<file path="src/rtl/env_follower_pkg.sv">
// Shared types and constants for the env_follower envelope tracker.
// The sample rectifier lives here so any audio-side block can reuse it.
package env_follower_pkg;

   localparam int ENV_W = 8;
   localparam logic [ENV_W-1:0] MAG_MAX = 8'd254;

   typedef enum logic [1:0] {
      ST_IDLE = 2'd0,
      ST_ON   = 2'd1,
      ST_HOLD = 2'd2
   } gate_st_e;

   // |s| limited to 127, then doubled; -128 lands on MAG_MAX as well
   function automatic logic [ENV_W-1:0] rectify(input logic [ENV_W-1:0] s);
      logic [ENV_W-1:0] a;
      a = s[ENV_W-1] ? (~s + ENV_W'(1)) : s;
      if (a[ENV_W-1]) begin
         rectify = MAG_MAX;
      end else begin
         rectify = {a[ENV_W-2:0], 1'b0};
      end
   endfunction

endpackage

</file>
<file path="src/rtl/env_follower_if.sv">
// Sample-side bus of env_follower: strobe, audio, slew/threshold controls and results.
interface env_follower_if;
   import env_follower_pkg::*;

   logic             ce;
   logic [ENV_W-1:0] sample;
   logic [ENV_W-1:0] ai;
   logic [ENV_W-1:0] ri;
   logic [ENV_W-1:0] thr_on;
   logic [ENV_W-1:0] thr_off;
   logic             peak_clr;
   logic [ENV_W-1:0] envelope;
   logic             gate;
   logic             trig;
   logic [ENV_W-1:0] peak;

   modport master (
      output ce, sample, ai, ri, thr_on, thr_off, peak_clr,
      input  envelope, gate, trig, peak
   );

   modport slave (
      input  ce, sample, ai, ri, thr_on, thr_off, peak_clr,
      output envelope, gate, trig, peak
   );

endinterface

</file>
<file path="src/rtl/env_slew.sv">
// Rectifier plus saturating attack/release slew limiter; purely combinational.
// All arithmetic is done one bit wider so env never wraps.
module env_slew
   import env_follower_pkg::*;
(
   input  logic [ENV_W-1:0] sample,
   input  logic [ENV_W-1:0] env,
   input  logic [ENV_W-1:0] ai,
   input  logic [ENV_W-1:0] ri,
   output logic [ENV_W-1:0] env_next
);

   logic [ENV_W-1:0] mag_s;
   logic [ENV_W:0]   up_s;
   logic [ENV_W:0]   dn_s;

   always_comb begin
      mag_s    = rectify(sample);
      up_s     = {1'b0, env} + {1'b0, ai};
      dn_s     = {1'b0, env} - {1'b0, ri};
      env_next = env;
      if (mag_s > env) begin
         if ((ai == {ENV_W{1'b0}}) || (up_s > {1'b0, mag_s})) begin
            env_next = mag_s;
         end else begin
            env_next = up_s[ENV_W-1:0];
         end
      end else if (mag_s < env) begin
         // dn_s[ENV_W] set means env-ri went negative
         if ((ri == {ENV_W{1'b0}}) || dn_s[ENV_W] || (dn_s[ENV_W-1:0] < mag_s)) begin
            env_next = mag_s;
         end else begin
            env_next = dn_s[ENV_W-1:0];
         end
      end else begin
         env_next = env;
      end
   end

endmodule

</file>
<file path="src/rtl/env_follower.sv">
// Envelope follower: slewed amplitude tracker with hysteretic gate, hold timer and trigger.
// Optional peak register is built only when ENV_FOLLOWER_PEAK_EN is defined.
module env_follower
   import env_follower_pkg::*;
#(
   parameter int HOLD_TICKS = 4
) (
   input  logic           clk,
   input  logic           rst_n,
   env_follower_if.slave  bus
);

   localparam int CNT_W = (HOLD_TICKS > 2) ? $clog2(HOLD_TICKS) : 1;
   localparam logic [CNT_W-1:0] HOLD_LOAD = CNT_W'((HOLD_TICKS > 0) ? HOLD_TICKS - 1 : 0);

   logic [ENV_W-1:0] env_q, env_d, env_next_s;
   gate_st_e         state_q, state_d;
   logic [CNT_W-1:0] cnt_q, cnt_d;
   logic             gate_q, gate_d;
   logic             trig_q, trig_d;

   env_slew u_slew (
      .sample   (bus.sample),
      .env      (env_q),
      .ai       (bus.ai),
      .ri       (bus.ri),
      .env_next (env_next_s)
   );

   // The FSM looks at env_q, i.e. the envelope before this tick's update
   always_comb begin
      env_d   = bus.ce ? env_next_s : env_q;
      state_d = state_q;
      cnt_d   = cnt_q;
      trig_d  = 1'b0;
      if (bus.ce) begin
         case (state_q)
            ST_IDLE: begin
               if (env_q >= bus.thr_on) begin
                  state_d = ST_ON;
                  trig_d  = 1'b1;
               end else begin
                  state_d = ST_IDLE;
               end
            end
            ST_ON: begin
               if (env_q < bus.thr_off) begin
                  state_d = ST_HOLD;
                  cnt_d   = HOLD_LOAD;
               end else begin
                  state_d = ST_ON;
               end
            end
            ST_HOLD: begin
               if (env_q >= bus.thr_on) begin
                  state_d = ST_ON;
               end else if ((cnt_q == {CNT_W{1'b0}}) && (env_q < bus.thr_off)) begin
                  state_d = ST_IDLE;
               end else if (cnt_q != {CNT_W{1'b0}}) begin
                  cnt_d = cnt_q - CNT_W'(1);
               end else begin
                  cnt_d = cnt_q;
               end
            end
            default: begin
               state_d = ST_IDLE;
               cnt_d   = {CNT_W{1'b0}};
            end
         endcase
      end else begin
         state_d = state_q;
      end
      gate_d = (state_d != ST_IDLE);
   end

   always_ff @(posedge clk or negedge rst_n) begin
      if (!rst_n) begin
         env_q   <= {ENV_W{1'b0}};
         state_q <= ST_IDLE;
         cnt_q   <= {CNT_W{1'b0}};
         gate_q  <= 1'b0;
         trig_q  <= 1'b0;
      end else begin
         env_q   <= env_d;
         state_q <= state_d;
         cnt_q   <= cnt_d;
         gate_q  <= gate_d;
         trig_q  <= trig_d;
      end
   end

   assign bus.envelope = env_q;
   assign bus.gate     = gate_q;
   assign bus.trig     = trig_q;

`ifdef ENV_FOLLOWER_PEAK_EN
   logic [ENV_W-1:0] peak_q;

   // Clear wins over a capture in the same cycle
   always_ff @(posedge clk or negedge rst_n) begin
      if (!rst_n) begin
         peak_q <= {ENV_W{1'b0}};
      end else if (bus.peak_clr) begin
         peak_q <= {ENV_W{1'b0}};
      end else if (bus.ce && (env_next_s > peak_q)) begin
         peak_q <= env_next_s;
      end else begin
         peak_q <= peak_q;
      end
   end

   assign bus.peak = peak_q;
`else
   logic unused_peak_clr_s;
   assign unused_peak_clr_s = bus.peak_clr;
   assign bus.peak          = {ENV_W{1'b0}};
`endif

endmodule
</file>
<file path="src/flat_wrapper.sv">
// flat-port wrapper written by rule: the top's interface ports become plain ports
module env_follower_flat import env_follower_pkg::*;
#(
   parameter int HOLD_TICKS = 4
)
  (clk, rst_n, bus_ce, bus_sample, bus_ai, bus_ri, bus_thr_on, bus_thr_off, bus_peak_clr, bus_envelope, bus_gate, bus_trig, bus_peak);
  env_follower_if bus_i ();
  input  logic clk;
  input  logic rst_n;
  input wire logic [$bits(bus_i.ce)-1:0] bus_ce;
  input wire logic [$bits(bus_i.sample)-1:0] bus_sample;
  input wire logic [$bits(bus_i.ai)-1:0] bus_ai;
  input wire logic [$bits(bus_i.ri)-1:0] bus_ri;
  input wire logic [$bits(bus_i.thr_on)-1:0] bus_thr_on;
  input wire logic [$bits(bus_i.thr_off)-1:0] bus_thr_off;
  input wire logic [$bits(bus_i.peak_clr)-1:0] bus_peak_clr;
  output wire logic [$bits(bus_i.envelope)-1:0] bus_envelope;
  output wire logic [$bits(bus_i.gate)-1:0] bus_gate;
  output wire logic [$bits(bus_i.trig)-1:0] bus_trig;
  output wire logic [$bits(bus_i.peak)-1:0] bus_peak;
  assign bus_i.ce = bus_ce;
  assign bus_i.sample = bus_sample;
  assign bus_i.ai = bus_ai;
  assign bus_i.ri = bus_ri;
  assign bus_i.thr_on = bus_thr_on;
  assign bus_i.thr_off = bus_thr_off;
  assign bus_i.peak_clr = bus_peak_clr;
  assign bus_envelope = bus_i.envelope;
  assign bus_gate = bus_i.gate;
  assign bus_trig = bus_i.trig;
  assign bus_peak = bus_i.peak;
  env_follower #(.HOLD_TICKS(HOLD_TICKS)) u_core (.clk(clk), .rst_n(rst_n), .bus(bus_i));
endmodule
</file>
<file path="config.mk">
export PLATFORM = asap7
export DESIGN_NAME = env_follower_flat
export DESIGN_NICKNAME = d
export VERILOG_FILES = /design/src/rtl/env_follower_pkg.sv /design/src/rtl/env_follower_if.sv /design/src/rtl/env_slew.sv /design/src/rtl/env_follower.sv /design/src/flat_wrapper.sv
export SDC_FILE = /design/constraint.sdc
export NUM_CORES = 1
export LEC_CHECK = 0
export BUFFER_PORTS_ARGS = -buffer_cell BUFx4_ASAP7_75t_R
export CORE_MARGIN = 1.5
export CORE_UTILIZATION = 38
export CORNER = TC
export DETAILED_ROUTE_END_ITERATION = 8
export SYNTH_ARGS = -nofsm -noshare
export SYNTH_HDL_FRONTEND = slang
export SYNTH_SLANG_ARGS = --single-unit
</file>
<file path="constraint.sdc">
# times in ps, capacitances in fF
create_clock -name clk -period 950 [get_ports clk]
set_input_delay 95 -clock clk [delete_from_list [all_inputs] [get_ports clk]]
set_output_delay 95 -clock clk [all_outputs]
set_load 3 [all_outputs]
</file>
== Word level (Yosys, flattened, before mapping) ==
Cells that the tools add are included.
Storage, ports and cells
  register bits: 14
  word-level logic and storage cells: 56
Cells by class
  add/sub/neg operators: 4
  order comparisons: 6
  eq/ne operators: 6
  multiplexer cells: 20
  bitwise logic cells: 2
  reduce and logical (&&, ||, !) cells: 13
Operators with widths (number)
  $mux 8: 6
  $lt 8x8->1: 3
  $logic_not 8->1: 2
  $mux 2: 8
  $pmux 2 s3: 2
  $add 8x8->9: 1
  $gt 9x8->1: 1
  $sub 8x8->9: 1
  $add 8x1->8 const B: 1
  $ge 8x8->1: 1
  $gt 8x8->1: 1
  $not 8->8: 1
  $reduce_and 6->1: 1
  $reduce_bool 2->1: 3
  $logic_not 2->1: 2
  $mux 1: 4
  $ne 2x1->1 const B: 2
  $ne 2x2->1 const B: 2
  $logic_or 1x1->1: 3
  $eq 2x1->1 const B: 1
  $eq 2x2->1 const B: 1
  $reduce_and 2->1: 1
  $sub 2x1->2 const B: 1
  $logic_and 1x1->1: 1
  $not 1->1: 1

== Logic depth before layout (Yosys ltp) ==
Gate-level depths: netlist of run 1.
  word-level depth: 9
  mapped depth: 15
  mapped depth without buffers: 14

== Modules after synthesis ==
A second synthesis of run 1 with hierarchy kept.
Second synthesis, totals
  cell total of the unflattened synthesis: 394
  area total of the unflattened synthesis: 46.714 µm²
By module, submodules not included
  env_slew: times used 1, cells each 272, area an instance 31.114 µm², seq. area each 0.000 µm²
  env_follower: times used 1, cells each 122, area an instance 15.601 µm², seq. area each 5.307 µm²

== Worst setup path after synthesis of run 1 ==
Ideal clock, no wire load.
  path type: register to register
  start point: register u_core.env_q[0], in the netlist u_core.bus.envelope[0]
  end point: register u_core.env_q[6], in the netlist u_core.bus.envelope[6]
  setup time: 19.3 ps
  arrival: 519.6 ps
  data required time: 930.7 ps
  setup slack: 411.1 ps
  stages on the path, launching flop included: 16
  buffers on the path: 1
  clock period less this slack: 538.9 ps
  cell sequence: DFFASRHQNx1 > BUFx2 > INVx1 > AND2x2 > FAx1 > INVx1 > MAJx2 > AND4x1 > OR3x1 > AND3x1 > OR5x1 > OA31x2 > AO21x1 > NAND2x1 > AND2x2 > OA31x2
On the way
  word-level cells in the longest chain between the ends: 6
  elaborated cells on any way between the ends: 15
  those cells by class: 2 x add/sub; 4 x order compare; 4 x mux; 5 x reduce/logical
RTL lines
  from (decl): line env_follower.sv:16  | logic [ENV_W-1:0] env_q, env_d, env_next_s;
  from (signal assigned): line env_follower.sv:78  | env_q <= {ENV_W{1'b0}};
  from (signal assigned): line env_follower.sv:84  | env_q <= env_d;
  $sub 8x8->9: line env_slew.sv:20  | dn_s = {1'b0, env} - {1'b0, ri};
  $lt 8x8->1 / $logic_or 1x1->1 (equally long branches): line env_slew.sv:30  | if ((ri == {ENV_W{1'b0}}) || dn_s[ENV_W] || (dn_s[ENV_W-1:0] < mag_s)) begin
  $logic_or 1x1->1: line env_slew.sv:30
  $mux 8: line env_slew.sv:30
  $mux 8: line env_slew.sv:28  | end else if (mag_s < env) begin
  $mux 8: line env_slew.sv:22  | if (mag_s > env) begin
Parallel ways exist; a longest one is shown, timed or not. The select of a mux whose other input is x is not followed.
A chain may end at the register's enable or synchronous reset.

== Final worst setup path of run 1 ==
  start point: register u_core.env_q[0], in the netlist u_core.bus.envelope[0]
  end point: register u_core.env_q[7], in the netlist u_core.bus.envelope[7]
The elaborated chain is that of the path after synthesis.

==> results.md, run 1 <==
- For this block, the routed nets add up to 1070 µm of wire.
- The number of cell instances on the worst register-to-register path is 14.
- The share of total power dissipated in combinational logic is 0.809.
- The number of H-tree branching levels is 1.
- The class of the worst hold path is input port to async pin.
- The average size of a mapped cell is 0.119 µm².
- The global route total overflow is 0.
- The setup path with the least slack is of type flop to flop.
- After clock tree synthesis, the repair step resized 0 gates.
- For this run, the number of Yosys warnings is 1.
- In this run the power spent charging and discharging nets is 0.000166 W.
- The share of total power in sequential cells is 0.149.
- Summing all flip-flop and latch instances after layout gives 5.31 µm².
- The fill cell total of the finished layout is 615.
- For this design the ratio of total power to cell area is 7120 nW/µm².
- TritonCTS built the clock tree.
- IR analysis of the VDD net gives a maximum drop of 0.00220 V.
- CTS placed an instance of BUFx4_ASAP7_75t_R at the clock tree root.
- Of the total power, the share spent switching nets is 0.457.
- Setup total negative slack on the finished layout was measured at 0 ps.
- After synthesis, the share of flip-flops with an asynchronous set or reset is 1.00.
- In this run the horizontal extent of the chip is 13.7 µm.
- The internal portion of the total power is 0.000198 W.
- The placed instances occupy a cell area of 50.7 µm².
- The total number of clock tree sinks is 14.
- The finished cells cover 51.1 µm².
- The number of nets still failing antenna checks after routing is 0.
- The detailed-routed wire length on M4 is 73 µm.
- The final number of hold-violating endpoints is 0.
- STA classifies the critical path startpoint as a flop.
- The wire length the detailed router placed on M2 is 429 µm.
- Counting I/O delays and the setup requirement, the final critical path takes 584 ps.
- The reg-to-reg critical path startpoint is u_core.bus.envelope[0]$_DFFE_PN0P_.
- The floorplan step set the die height to 13.7 µm.
- The part of the total power dissipated in the clock network is 0.042.
- On the final layout, the worst clock skew is 2.03 ps.
- The number of DRC markers after the initial detailed-route iteration is 72.
- The longest clock path from root to sink contains 2 buffers.
- The ratio of final minimum period to clock period is 0.615.
- After clock tree synthesis, the clock-pin slew on the worst setup and hold paths is 19 ps.
- The mapped netlist covers 43.8 µm².
- Derived from the worst setup path, the maximum achievable clock frequency is 1710 MHz.
- The initial core utilization is 0.389.
- For this design the top-level I/O count stands at 62.
- The maximum fanout along the worst path is 11.
- The post-CTS setup repair buffer count is 0.
- Of the synthesized area, sequential elements account for 0.121.
- At the worst endpoint, the required time is 984 ps.
- The via count of the first global-routing pass came to 3,313.
- The overall die area is 189 µm².
- Setup repair after global routing left no endpoint under its margin.
- The most common cell after layout, fill and taps aside is BUFx4_ASAP7_75t_R.
- The synthesized netlist contains 41 unique library cells.
- The count of buffers added on input and output ports is 52.
- The final setup violation count is 0.
- The leakage dissipation is 36.9 nW.
- The run finished with clean final reports.
- In the layout the commonest cells are BUFx4_ASAP7_75t_R (55), AO21x1_ASAP7_75t_R (33), INVx1_ASAP7_75t_R (28), XNOR2x2_ASAP7_75t_R (28), MAJx2_ASAP7_75t_R (26).
- For this run, design rule violations remaining after detail routing come to 0.
- Entering global routing, the biggest net connects 16 pins.
- The number of max-capacitance violations reported is 0.
- The arrival time at the worst endpoint is 618 ps.
- The all-layer global routing usage is 0.0650.
- Across all layers, the routed design uses 3,607 vias.
- The flip-flop cell with the highest count after synthesis is DFFASRHQNx1_ASAP7_75t_R.
- The wire length per cell after detailed routing is 2.13 µm.
- The count of standard-cell rows is 39.
- The proportion of layout cells with a drive suffix above 1 is 0.493.
- Counting the buffers created by CTS gives 3.
- For the worst-skew pair, the clock arrives at the later sink with an insertion delay of 50 ps.
- The number of hold-repair buffers added at the cts stage is 0.
- The endpoint of the worst register-to-register path is u_core.bus.envelope[7]$_DFFE_PN0P_.
- The last weighted congestion value of the routability-driven placer is 0.543.
- The tightest slew margin relative to the limit is 0.546.
- The gate count after technology mapping is 367.
- The area growth from synthesis to layout is 16.7%.
- Summed over all nets, the half-perimeter wirelength after detailed placement is 876 µm.
- The slack of the worst reg-to-reg path is 366 ps.
- Summing all multi-input logic gate instances after layout gives 35.5 µm².
- The first global-routing pass estimated 1650 µm of wire.
- In this run, synthesis produced a sequential element count of 14.
- The area of the core region is 113 µm².
- Detailed routing placed a total of 526 µm of wire on M3.
- For this run, the detailed router's first-pass iteration total came to 3.
- At the end of the flow, the number of nets in the layout was 469.
- The number of pins exceeding their max-slew limit in the final report is 0.
- STA classifies the critical path endpoint as a flop.
- At the pin with the least slew margin, the transition time is 145 ps.
- 0 antenna diodes ended up in the layout.
- In the routed layout, each cell is associated on average with a via count of 7.21.
-- area by class of cell --
type / count / area share
Clock buffer: 4 / 0.00941
Inverter: 30 / 0.0262
Multi-Input combinational cell: 300 / 0.694
Sequential cell: 14 / 0.104
Tap cell: 78 / 0.0445
Tie cell: 22 / 0.0188
Timing Repair Buffer: 52 / 0.104
-- registers in the layout (all words and copies together) (netlist names) --
name	count
u_core.bus.envelope	8
u_core.cnt_q	2
u_core.state_q	2
u_core.bus.gate	1
u_core.bus.trig	1
-- through the flow --
step                      cells  setup slack, ps  hold slack [ps]  power (W)   util
after floorplan             387              411             63.6   0.000310      -
after global placement      496              371             68.1   0.000348  0.450
after detailed placement    496              367             67.7   0.000349  0.450
after CTS                   500              363             45.0   0.000365  0.454
after global routing        500              344             43.7   0.000380  0.454
final                       500              366             44.4   0.000364  0.454
-- Yosys cell counts, types with 3 or more instances --
| cell | n | area (µm²) |
|---|---|---|
| OA221x2_ASAP7_75t_R | 5 | 1.17 |
| OR4x1_ASAP7_75t_R | 8 | 0.816 |
| NAND2x1_ASAP7_75t_R | 16 | 1.40 |
| MAJx2_ASAP7_75t_R | 26 | 3.41 |
| XNOR2x2_ASAP7_75t_R | 28 | 4.49 |
| INVx1_ASAP7_75t_R | 28 | 1.22 |
| OR3x1_ASAP7_75t_R | 11 | 0.962 |
| AND4x1_ASAP7_75t_R | 4 | 0.408 |
| AOI211x1_ASAP7_75t_R | 3 | 0.525 |
| DFFASRHQNx1_ASAP7_75t_R | 14 | 5.31 |
| AO21x1_ASAP7_75t_R | 33 | 2.89 |
| XOR2x2_ASAP7_75t_R | 7 | 1.12 |
| OA211x2_ASAP7_75t_R | 17 | 1.98 |
| AOI21x1_ASAP7_75t_R | 9 | 1.05 |
| BUFx2_ASAP7_75t_R | 18 | 1.31 |
| OR2x2_ASAP7_75t_R | 16 | 1.40 |
| NOR2x1_ASAP7_75t_R | 13 | 1.14 |
| OAI21x1_ASAP7_75t_R | 10 | 1.17 |
| OR5x1_ASAP7_75t_R | 5 | 0.583 |
| AND2x2_ASAP7_75t_R | 20 | 1.75 |
| NAND3x1_ASAP7_75t_R | 3 | 0.481 |
| AND3x1_ASAP7_75t_R | 17 | 1.49 |
| OA21x2_ASAP7_75t_R | 16 | 1.63 |
| OA31x2_ASAP7_75t_R | 6 | 1.31 |
| OA22x2_ASAP7_75t_R | 4 | 0.583 |
| AO221x1_ASAP7_75t_R | 5 | 0.729 |
| AO22x1_ASAP7_75t_R | 5 | 0.656 |
-- power groups by stage --
| stage | Combinational [W] | Sequential, W | Clock (W) |
|---|---|---|---|
| 5_1_grt | 0.000308 | 0.0000559 | 0.0000160 |
| 3_3_place_gp | 0.000293 | 0.0000551 | 0 |
| 3_5_place_dp | 0.000294 | 0.0000551 | 0 |
| 6_report | 0.000295 | 0.0000541 | 0.0000154 |
| 2_1_floorplan | 0.000272 | 0.0000377 | 0 |
| 4_1_cts | 0.000295 | 0.0000546 | 0.0000153 |
-- critical path: stages (launching register included) --
cell and delay (ps):
DFFASRHQNx1_ASAP7_75t_R 99, INVx1_ASAP7_75t_R 40, AND2x2_ASAP7_75t_R 33, FAx1_ASAP7_75t_R 28, INVx1_ASAP7_75t_R 17, MAJx2_ASAP7_75t_R 34
AND4x1_ASAP7_75t_R 24, OR3x1_ASAP7_75t_R 39, AND3x1_ASAP7_75t_R 22, OR5x1_ASAP7_75t_R 54, OA31x2_ASAP7_75t_R 28, AO21x1_ASAP7_75t_R 36
NAND2x1_ASAP7_75t_R 49, AND2x2_ASAP7_75t_R 35, OA31x2_ASAP7_75t_R 26
-- cell families (layout without fill, tap and decap cells) --
group / after synthesis / after routing / share of synthesized area
XOR/XNOR: 36 / 36 / 0.132
buffers and inverters: 51 / 86 / 0.0678
AO/OA/AOI/OAI: 118 / 118 / 0.335
AND/OR/NAND/NOR: 118 / 118 / 0.255
adder cells (fa/ha/maj): 28 / 28 / 0.0871
other: 2 / 22 / 0.00200
flip-flops: 14 / 14 / 0.121
-- worst max-delay path by stage --
stage                                              end  cells after the start                               start
CTS                 u_core.bus.envelope[7]$_DFFE_PN0P_                     14  u_core.bus.envelope[0]$_DFFE_PN0P_
detailed placement  u_core.bus.envelope[7]$_DFFE_PN0P_                     14  u_core.bus.envelope[0]$_DFFE_PN0P_
global route        u_core.bus.envelope[7]$_DFFE_PN0P_                     14  u_core.bus.envelope[0]$_DFFE_PN0P_
finish              u_core.bus.envelope[7]$_DFFE_PN0P_                     14  u_core.bus.envelope[0]$_DFFE_PN0P_
global placement    u_core.bus.envelope[7]$_DFFE_PN0P_                     14  u_core.bus.envelope[0]$_DFFE_PN0P_
floorplan           u_core.bus.envelope[6]$_DFFE_PN0P_                     15  u_core.bus.envelope[0]$_DFFE_PN0P_
-- routing by layer --
layer | share of wire | track usage
M7 | 0 | 0
M6 | 0 | 0
M5 | 0.033 | 0.0165
M4 | 0.069 | 0.0144
M3 | 0.49 | 0.133
M2 | 0.40 | 0.150
No activity file was read; power rests on OpenSTA's default activity.
==> run 2: changes to the inputs <==
ABC_AREA = 1   (was default)
clock period = 598 ps   (was 950 ps; I/O delays follow)
==> results.md, run 2 <==
- The number of nets in the layout is 607.
- The DRC violation count after routing is 0.
- In this run the standard cell core region covers 143 µm².
- Once layout is done, the placed cells without fillers occupy 62.6 µm².
- AOI21x1_ASAP7_75t_R takes more of the synthesized area than any other cell.
- The path class of the tightest hold or removal check is input port to async pin.
- The post-route setup TNS is 0 ps.
- Headroom to the max-slew limit came out at 0.558.
- Setup repair after global routing left no endpoint under its margin.
- The total wire length after detailed routing is 1170 µm.
- Once detail routing completed, the nets flagged for antenna violations numbered 0.
- The initial core utilization is 0.386.
- The die outline height is 15.1 µm.
- The number of DRC markers after the initial detailed-route iteration is 66.
- The final number of hold-violating endpoints was 0.
- The count of yosys warnings during synthesis is 1.
- The cell at the root of the clock tree is BUFx4_ASAP7_75t_R.
- The uppermost metal layer occupied by signal nets is M5.
- 62 I/O pins were placed.
- The minimum hold slack is 8.03 ps.
- The clock period minus worst slack is 500 ps.
- The arrival time at the worst endpoint is 534 ps.
- The clock buffer count from CTS is 3.
- The netlist uses 38 different library cells.
- The worst clock skew on the final layout is 2.44 ps.
- The instance area at placement is 62.1 µm².
- The total M3 wirelength after detailed routing is 610 µm.
- By startpoint and endpoint, the worst setup path is classified as flop to flop.
- The detailed-route via count is 4,115.
- Of the cells placed in the final design, the portion with a size suffix greater than 1 is 0.266.
- Hold repair after CTS inserted 0 buffers.
- Wire segments on M4 add up to 65 µm in the final route.
- After clock tree synthesis, the clock-pin slew on the worst setup and hold paths is 20 ps.
- The first TritonRoute pass finished after 2 iterations.
- The global route total overflow is 0.
- The kind of start point of the critical path is a flop.
- In this run the cell area of the synthesized design comes to 55.3 µm².
- TritonCTS built the clock tree.
- The run finished with clean final reports.
- The number of port buffers is 52.
- For the pin with the worst max-slew slack, the measured transition is 142 ps.
- The largest buffer count on any clock path is 2.
- By count the netlist is led by AOI21x1_ASAP7_75t_R (79), NOR2x1_ASAP7_75t_R (73), INVx1_ASAP7_75t_R (62).
- The number of pins exceeding their max-slew limit in the final report came to 0.
- The ratio of final minimum period to clock period is 0.836.
- Among all cell types in the netlist, the one instantiated most often is AOI21x1_ASAP7_75t_R.
- CTS built an H-tree with a depth of 1.
- The count of cells resized by post-cts repair is 0.
- The last weighted congestion value of the routability-driven placer is 0.553.
- The required time of the critical path is 632 ps.
- Timing would allow up to 2000 MHz.
- Of the synthesized area, sequential elements account for 0.0960.
- The most common cell after layout, fill and taps aside is AOI21x1_ASAP7_75t_R.
- The tool flagged a number of max-cap violations equal to 0.
- The overall die area is 227 µm².
- The leakage dissipation is 41.7 nW.
- The total number of clock tree sinks is 14.
- The gate count after technology mapping is 503.
- At the later pin of the worst-skew pair, clock insertion delay measures 50 ps.
- The count of antenna diodes in the layout is 0.
- The wire length per cell after detailed routing is 1.81 µm.
- The top cell types in the final layout, fill and taps aside, are AOI21x1_ASAP7_75t_R (79), NOR2x1_ASAP7_75t_R (73), INVx1_ASAP7_75t_R (62).
- The fill cell total of the finished layout is 806.
- The maximum number of pins on one net before global-route repair is 15.
- The final setup violation count is 0.
- The largest vdd supply drop is 0.00231 V.
- The average instance in the mapped netlist occupies 0.110 µm².
- The total half-perimeter wirelength after legalization and detailed placement is 1060 µm.
- The die is 15.1 µm wide.
- The area growth from synthesis to layout is 13.2%.
- The flip-flop count of the largest register after layout is 8.
- In the global route stage, overall resource usage came out at 0.0646.
- Across all setup checks in the final design, the least slack found is 98.2 ps.
- The share of synthesized area in the top cell type comes to 0.167.
- Dividing the detail-routed via count by the number of cells gives 6.35.
- OpenSTA, run right after detailed placement, puts the worst setup slack at 93.4 ps.
- The post-CTS setup repair buffer count is 0.
- The areal power density over the cells is 11,700 nW/µm².
- The first-pass GRT wire length is 1940 µm.
- For this run, the leading register cell type out of synthesis is DFFASRHQNx1_ASAP7_75t_R.
- The nature of the critical path endpoint is a flop.
- Of all nets on the critical path, the largest fanout is 9.
- The synthesized design contains 14 register bits.
- Ranked by total cell area, the synthesized netlist is headed by AOI21x1_ASAP7_75t_R (17%), NOR2x1_ASAP7_75t_R (12%), OAI21x1_ASAP7_75t_R (10%).
- The count of standard-cell rows is 44.
- Counting cells, the worst reg-to-reg path comes to 13.
- The via count of the first global-routing pass was 4,157.
- The share of synthesized flip-flops with an asynchronous set or reset is 1.00.
- In the final routing, the length of wire on M2 measures 462 µm.
==> run 2: kinds of logic (layout without fill, tap and decap cells) <==
logic type / Yosys count / in the layout / synth area share
xor gates and xnor gates: 30 / 30 / 0.0873
and+or+nand+nor: 183 / 183 / 0.329
AOI/OAI and AO/OA: 173 / 173 / 0.368
adders and majority gates: 5 / 5 / 0.0145
buffers and inverters: 96 / 133 / 0.104
other: 2 / 22 / 0.00158
DFF: 14 / 14 / 0.0960
==> run 2: final timing paths <==
| path | start | to | slack, ps |
|---|---|---|---|
| min reg2reg | u_core.state_q[1]$_DFF_PN0_ | u_core.bus.trig$_DFF_PN0_ | 75 |
| min in group clk | bus_ce | u_core.bus.trig$_DFF_PN0_ | 38 |
| min | rst_n | u_core.bus.envelope[7]$_DFFE_PN0P_ | 8 |
| max | u_core.bus.envelope[1]$_DFFE_PN0P_ | u_core.bus.envelope[0]$_DFFE_PN0P_ | 98 |
| max in group asynchronous | rst_n | u_core.bus.gate$_DFF_PN0_ | 571 |
| max reg2reg | u_core.bus.envelope[1]$_DFFE_PN0P_ | u_core.bus.envelope[0]$_DFFE_PN0P_ | 98 |
==> run 2: cell type report <==
type	instances	area, µm²	area share
multi-input combinational	391	44.1	0.705
timing repair buffer	54	5.48	0.0876
sequential	14	5.31	0.0848
inverter	75	3.63	0.0580
tap	88	2.57	0.0410
tie	22	0.962	0.0154
clock buffer	4	0.481	0.00769
==> run 2: stage by stage <==
step	utilization	power [W]	instances
floorplan	-	0.000650	523
global placement	0.434	0.000706	644
detailed placement	0.434	0.000713	644
CTS	0.437	0.000738	648
global route	0.437	0.000771	648
finish	0.437	0.000732	648
==> run 2: critical path, cell delays in order (launching register included) <==
cell,delay (ps)
DFFASRHQNx1_ASAP7_75t_R,91
INVx2_ASAP7_75t_R,47
FAx1_ASAP7_75t_R,64
INVx1_ASAP7_75t_R,34
NAND3x1_ASAP7_75t_R,33
AOI21x1_ASAP7_75t_R,23
OAI21x1_ASAP7_75t_R,26
NAND2x1_ASAP7_75t_R,18
NAND3x1_ASAP7_75t_R,19
AND2x2_ASAP7_75t_R,26
OAI21x1_ASAP7_75t_R,11
AOI21x1_ASAP7_75t_R,47
AOI21x1_ASAP7_75t_R,22
AOI22x1_ASAP7_75t_R,18
==> run 2: per-layer routing <==
layer	track usage	up-vias
M7	0	-
M6	0	0
M5	0.0149	0
M3	0.143	133
M2	0.142	2225
M1	-	1719
M4	0.00884	38
==> run 2: where the power goes <==
group          leakage, nW  switching [W]  internal, W  total (W)
combinational         38.6       0.000380     0.000240   0.000621
sequential            2.50      0.0000395    0.0000475  0.0000870
clock                0.597     0.00000983    0.0000146  0.0000244
==> run 3: changes to the inputs <==
clock period = 510 ps   (was 598 ps; I/O delays follow)
==> results.md, run 3 (synthesized netlist as in run 2, its figures left out) <==
- The flow ran to the end, and the final reports show no timing, DRC or antenna violations.
- The all-layer global routing usage is 0.0646.
- The number of vias per cell is 6.45.
- Leaving out fill and tap cells, the most frequent cell in the layout is AOI21x1_ASAP7_75t_R.
- STA puts the critical path data required time at 543 ps.
- VDD sags by at most 0.00253 V.
- The clock net in this run drives a total of 14 sinks.
- The repair_antennas step left the layout with diodes totalling 0.
- TritonCTS built the clock tree.
- The root buffer cell chosen for the clock tree is BUFx4_ASAP7_75t_R.
- The arrival time at the worst endpoint is 490 ps.
- The number of I/O pins is 62.
- The worst hold path belongs to the class input port to async pin.
- The count of standard-cell rows is 44.
- Entering global routing, the biggest net connects 15 pins.
- Between clock sinks in the finished design, the worst skew comes to 2.13 ps.
- The number of nets in the layout is 614.
- In the layout the commonest cells are AOI21x1_ASAP7_75t_R (79), NOR2x1_ASAP7_75t_R (73), INVx1_ASAP7_75t_R (62).
- The final setup violation count is 0.
- The via count of the first global-routing pass was 4,079.
- Summed over all nets, wire length on M3 after detailed routing comes to 600 µm.
- The DRC violation count after routing is 0.
- The clock buffer count from CTS is 3.
- The smallest clock period supported by the final layout is computed as 457 ps.
- The number of nets still failing antenna checks after routing is 0.
- After clock tree synthesis, the clock-pin slew on the worst setup and hold paths is 19 ps.
- The worst setup path is launched from a flop.
- CTS built an H-tree with a depth of 1.
- After clock tree synthesis, the repair step resized 0 gates.
- The worst setup path is captured at a flop.
- Based on the critical path, the design can be clocked at up to 2190 MHz.
- The first global-routing pass estimated 1940 µm of wire.
- In the final layout, the share of cells above drive strength 1 is 0.275.
- At the pin with the least slew margin, the transition time is 117 ps.
- In this run the worst setup path begins at u_core.bus.envelope[5]$_DFFE_PN0P_.
- The wire length per cell after detailed routing is 1.82 µm.
- Along the worst path, the maximum fanout reaches 9.
- The first routing iteration left 31 violations.
- Summing internal, switching and leakage power gives 0.000869 W.
- The leakage dissipation is 42.5 nW.
- The global route total overflow is 0.
- Relative to the synthesized area, the layout overhead comes to 14.3%.
- The last weighted congestion value of the routability-driven placer is 0.541.
- The post-route setup TNS is 0 ps.
- The detailed-route via count is 4,223.
- The startpoint identified for the worst register-to-register timing path is u_core.bus.envelope[5]$_DFFE_PN0P_.
- Measured along the y axis, the die boundary spans 15.1 µm.
- The total wire length after detailed routing is 1190 µm.
- The count of buffers added on input and output ports is 52.
- In this run the standard cell core region covers 143 µm².
- The type of the worst setup path is flop to flop.
- The die span in x is 15.1 µm.
- The first-pass detailed-route iteration total is 2.
- The initial core utilization is 0.386.
- The final number of hold-violating endpoints is 0.
- The die covers 227 µm².
- The clock insertion delay at the later pin of the skew report is 50 ps.
- The tightest slew margin relative to the limit is 0.633.
- The number of pins exceeding their max-slew limit in the final report was 0.
- The number of hold buffers added after CTS was 0.
- The flip-flop count of the largest register after layout is 8.
- Setup repair after global routing left no endpoint under its margin.
- The wire length the detailed router placed on M2 is 487 µm.
- The areal power density over the cells is 13,800 nW/µm².
- The post-CTS setup repair buffer count is 0.
- Detailed placement ended at an HPWL of 1070 µm.
- Detailed routing placed a total of 59 µm of wire on M4.
- The number of max-capacitance violations reported is 0.
- The clock passes through at most 2 buffers.
- Of the available clock period, the critical path in the final layout requires 0.896.
-- run 3: cell types whose count changed in the layout (fill, tap and decap cells not counted), sizes merged --
| cell | before | now |
|---|---|---|
| BUF | 58 | 65 |
-- run 3: worst paths after layout --
kind / end / slack [ps] / depth (start not counted)
max in group asynchronous: u_core.bus.envelope[2]$_DFFE_PN0P_ / 493 / 1
max reg2reg: u_core.bus.envelope[1]$_DFFE_PN0P_ / 53 / 13
min: u_core.bus.envelope[6]$_DFFE_PN0P_ / 0.3 / 1
min reg2reg: u_core.bus.trig$_DFF_PN0_ / 75 / 1
min in group clk: u_core.bus.trig$_DFF_PN0_ / 28 / 2
max: u_core.bus.envelope[1]$_DFFE_PN0P_ / 53 / 13
-- run 3: final cells by class --
type                       instances  area [µm²]
clock buffer                       4       0.481
fill                             778        79.9
inverter                          75        3.63
multi-input combinational        391        44.1
sequential                        14        5.31
tap                               88        2.57
tie                               22       0.962
timing repair buffer              61        6.09
-- run 3: worst max-delay path: stages, from the launching register on --
cell                     delay (ps)
DFFASRHQNx1_ASAP7_75t_R          93
BUFx3_ASAP7_75t_R                38
XNOR2x2_ASAP7_75t_R              48
NAND2x1_ASAP7_75t_R              24
NOR3x1_ASAP7_75t_R               25
OAI21x1_ASAP7_75t_R              31
AOI21x1_ASAP7_75t_R              19
NOR2x1_ASAP7_75t_R               22
AOI21x1_ASAP7_75t_R              22
NAND3x1_ASAP7_75t_R              20
AOI21x1_ASAP7_75t_R              39
NAND2x1_ASAP7_75t_R              26
AOI21x1_ASAP7_75t_R              15
AOI21x1_ASAP7_75t_R              14
-- run 3: power by group --
part | internal (W) | switching (W) | total, W
sequential | 0.0000557 | 0.0000298 | 0.0000854
clock | 0.0000171 | 0.0000116 | 0.0000288
combinational | 0.000290 | 0.000465 | 0.000755
-- run 3: metrics by stage --
stage	hold WS (ps)	cells	worst slack [ps]	utilization	area, µm²
6_report	0.283	655	53.0	0.442	63.2
2_1_floorplan	29.8	523	56.1	-	56.2
3_3_place_gp	58.2	651	55.7	0.438	62.7
3_5_place_dp	58.4	651	50.6	0.438	62.7
4_1_cts	1.03	655	52.7	0.442	63.2
5_1_grt	0.257	655	35.0	0.442	63.2
-- run 3: per-layer routing --
layer | vias to the layer above | part of all wire | track usage
M7 | - | 0 | 0
M6 | 0 | 0 | 0
M5 | 0 | 0.036 | 0.0169
M4 | 39 | 0.049 | 0.00953
M3 | 150 | 0.50 | 0.137
M2 | 2301 | 0.41 | 0.146
M1 | 1733 | - | -
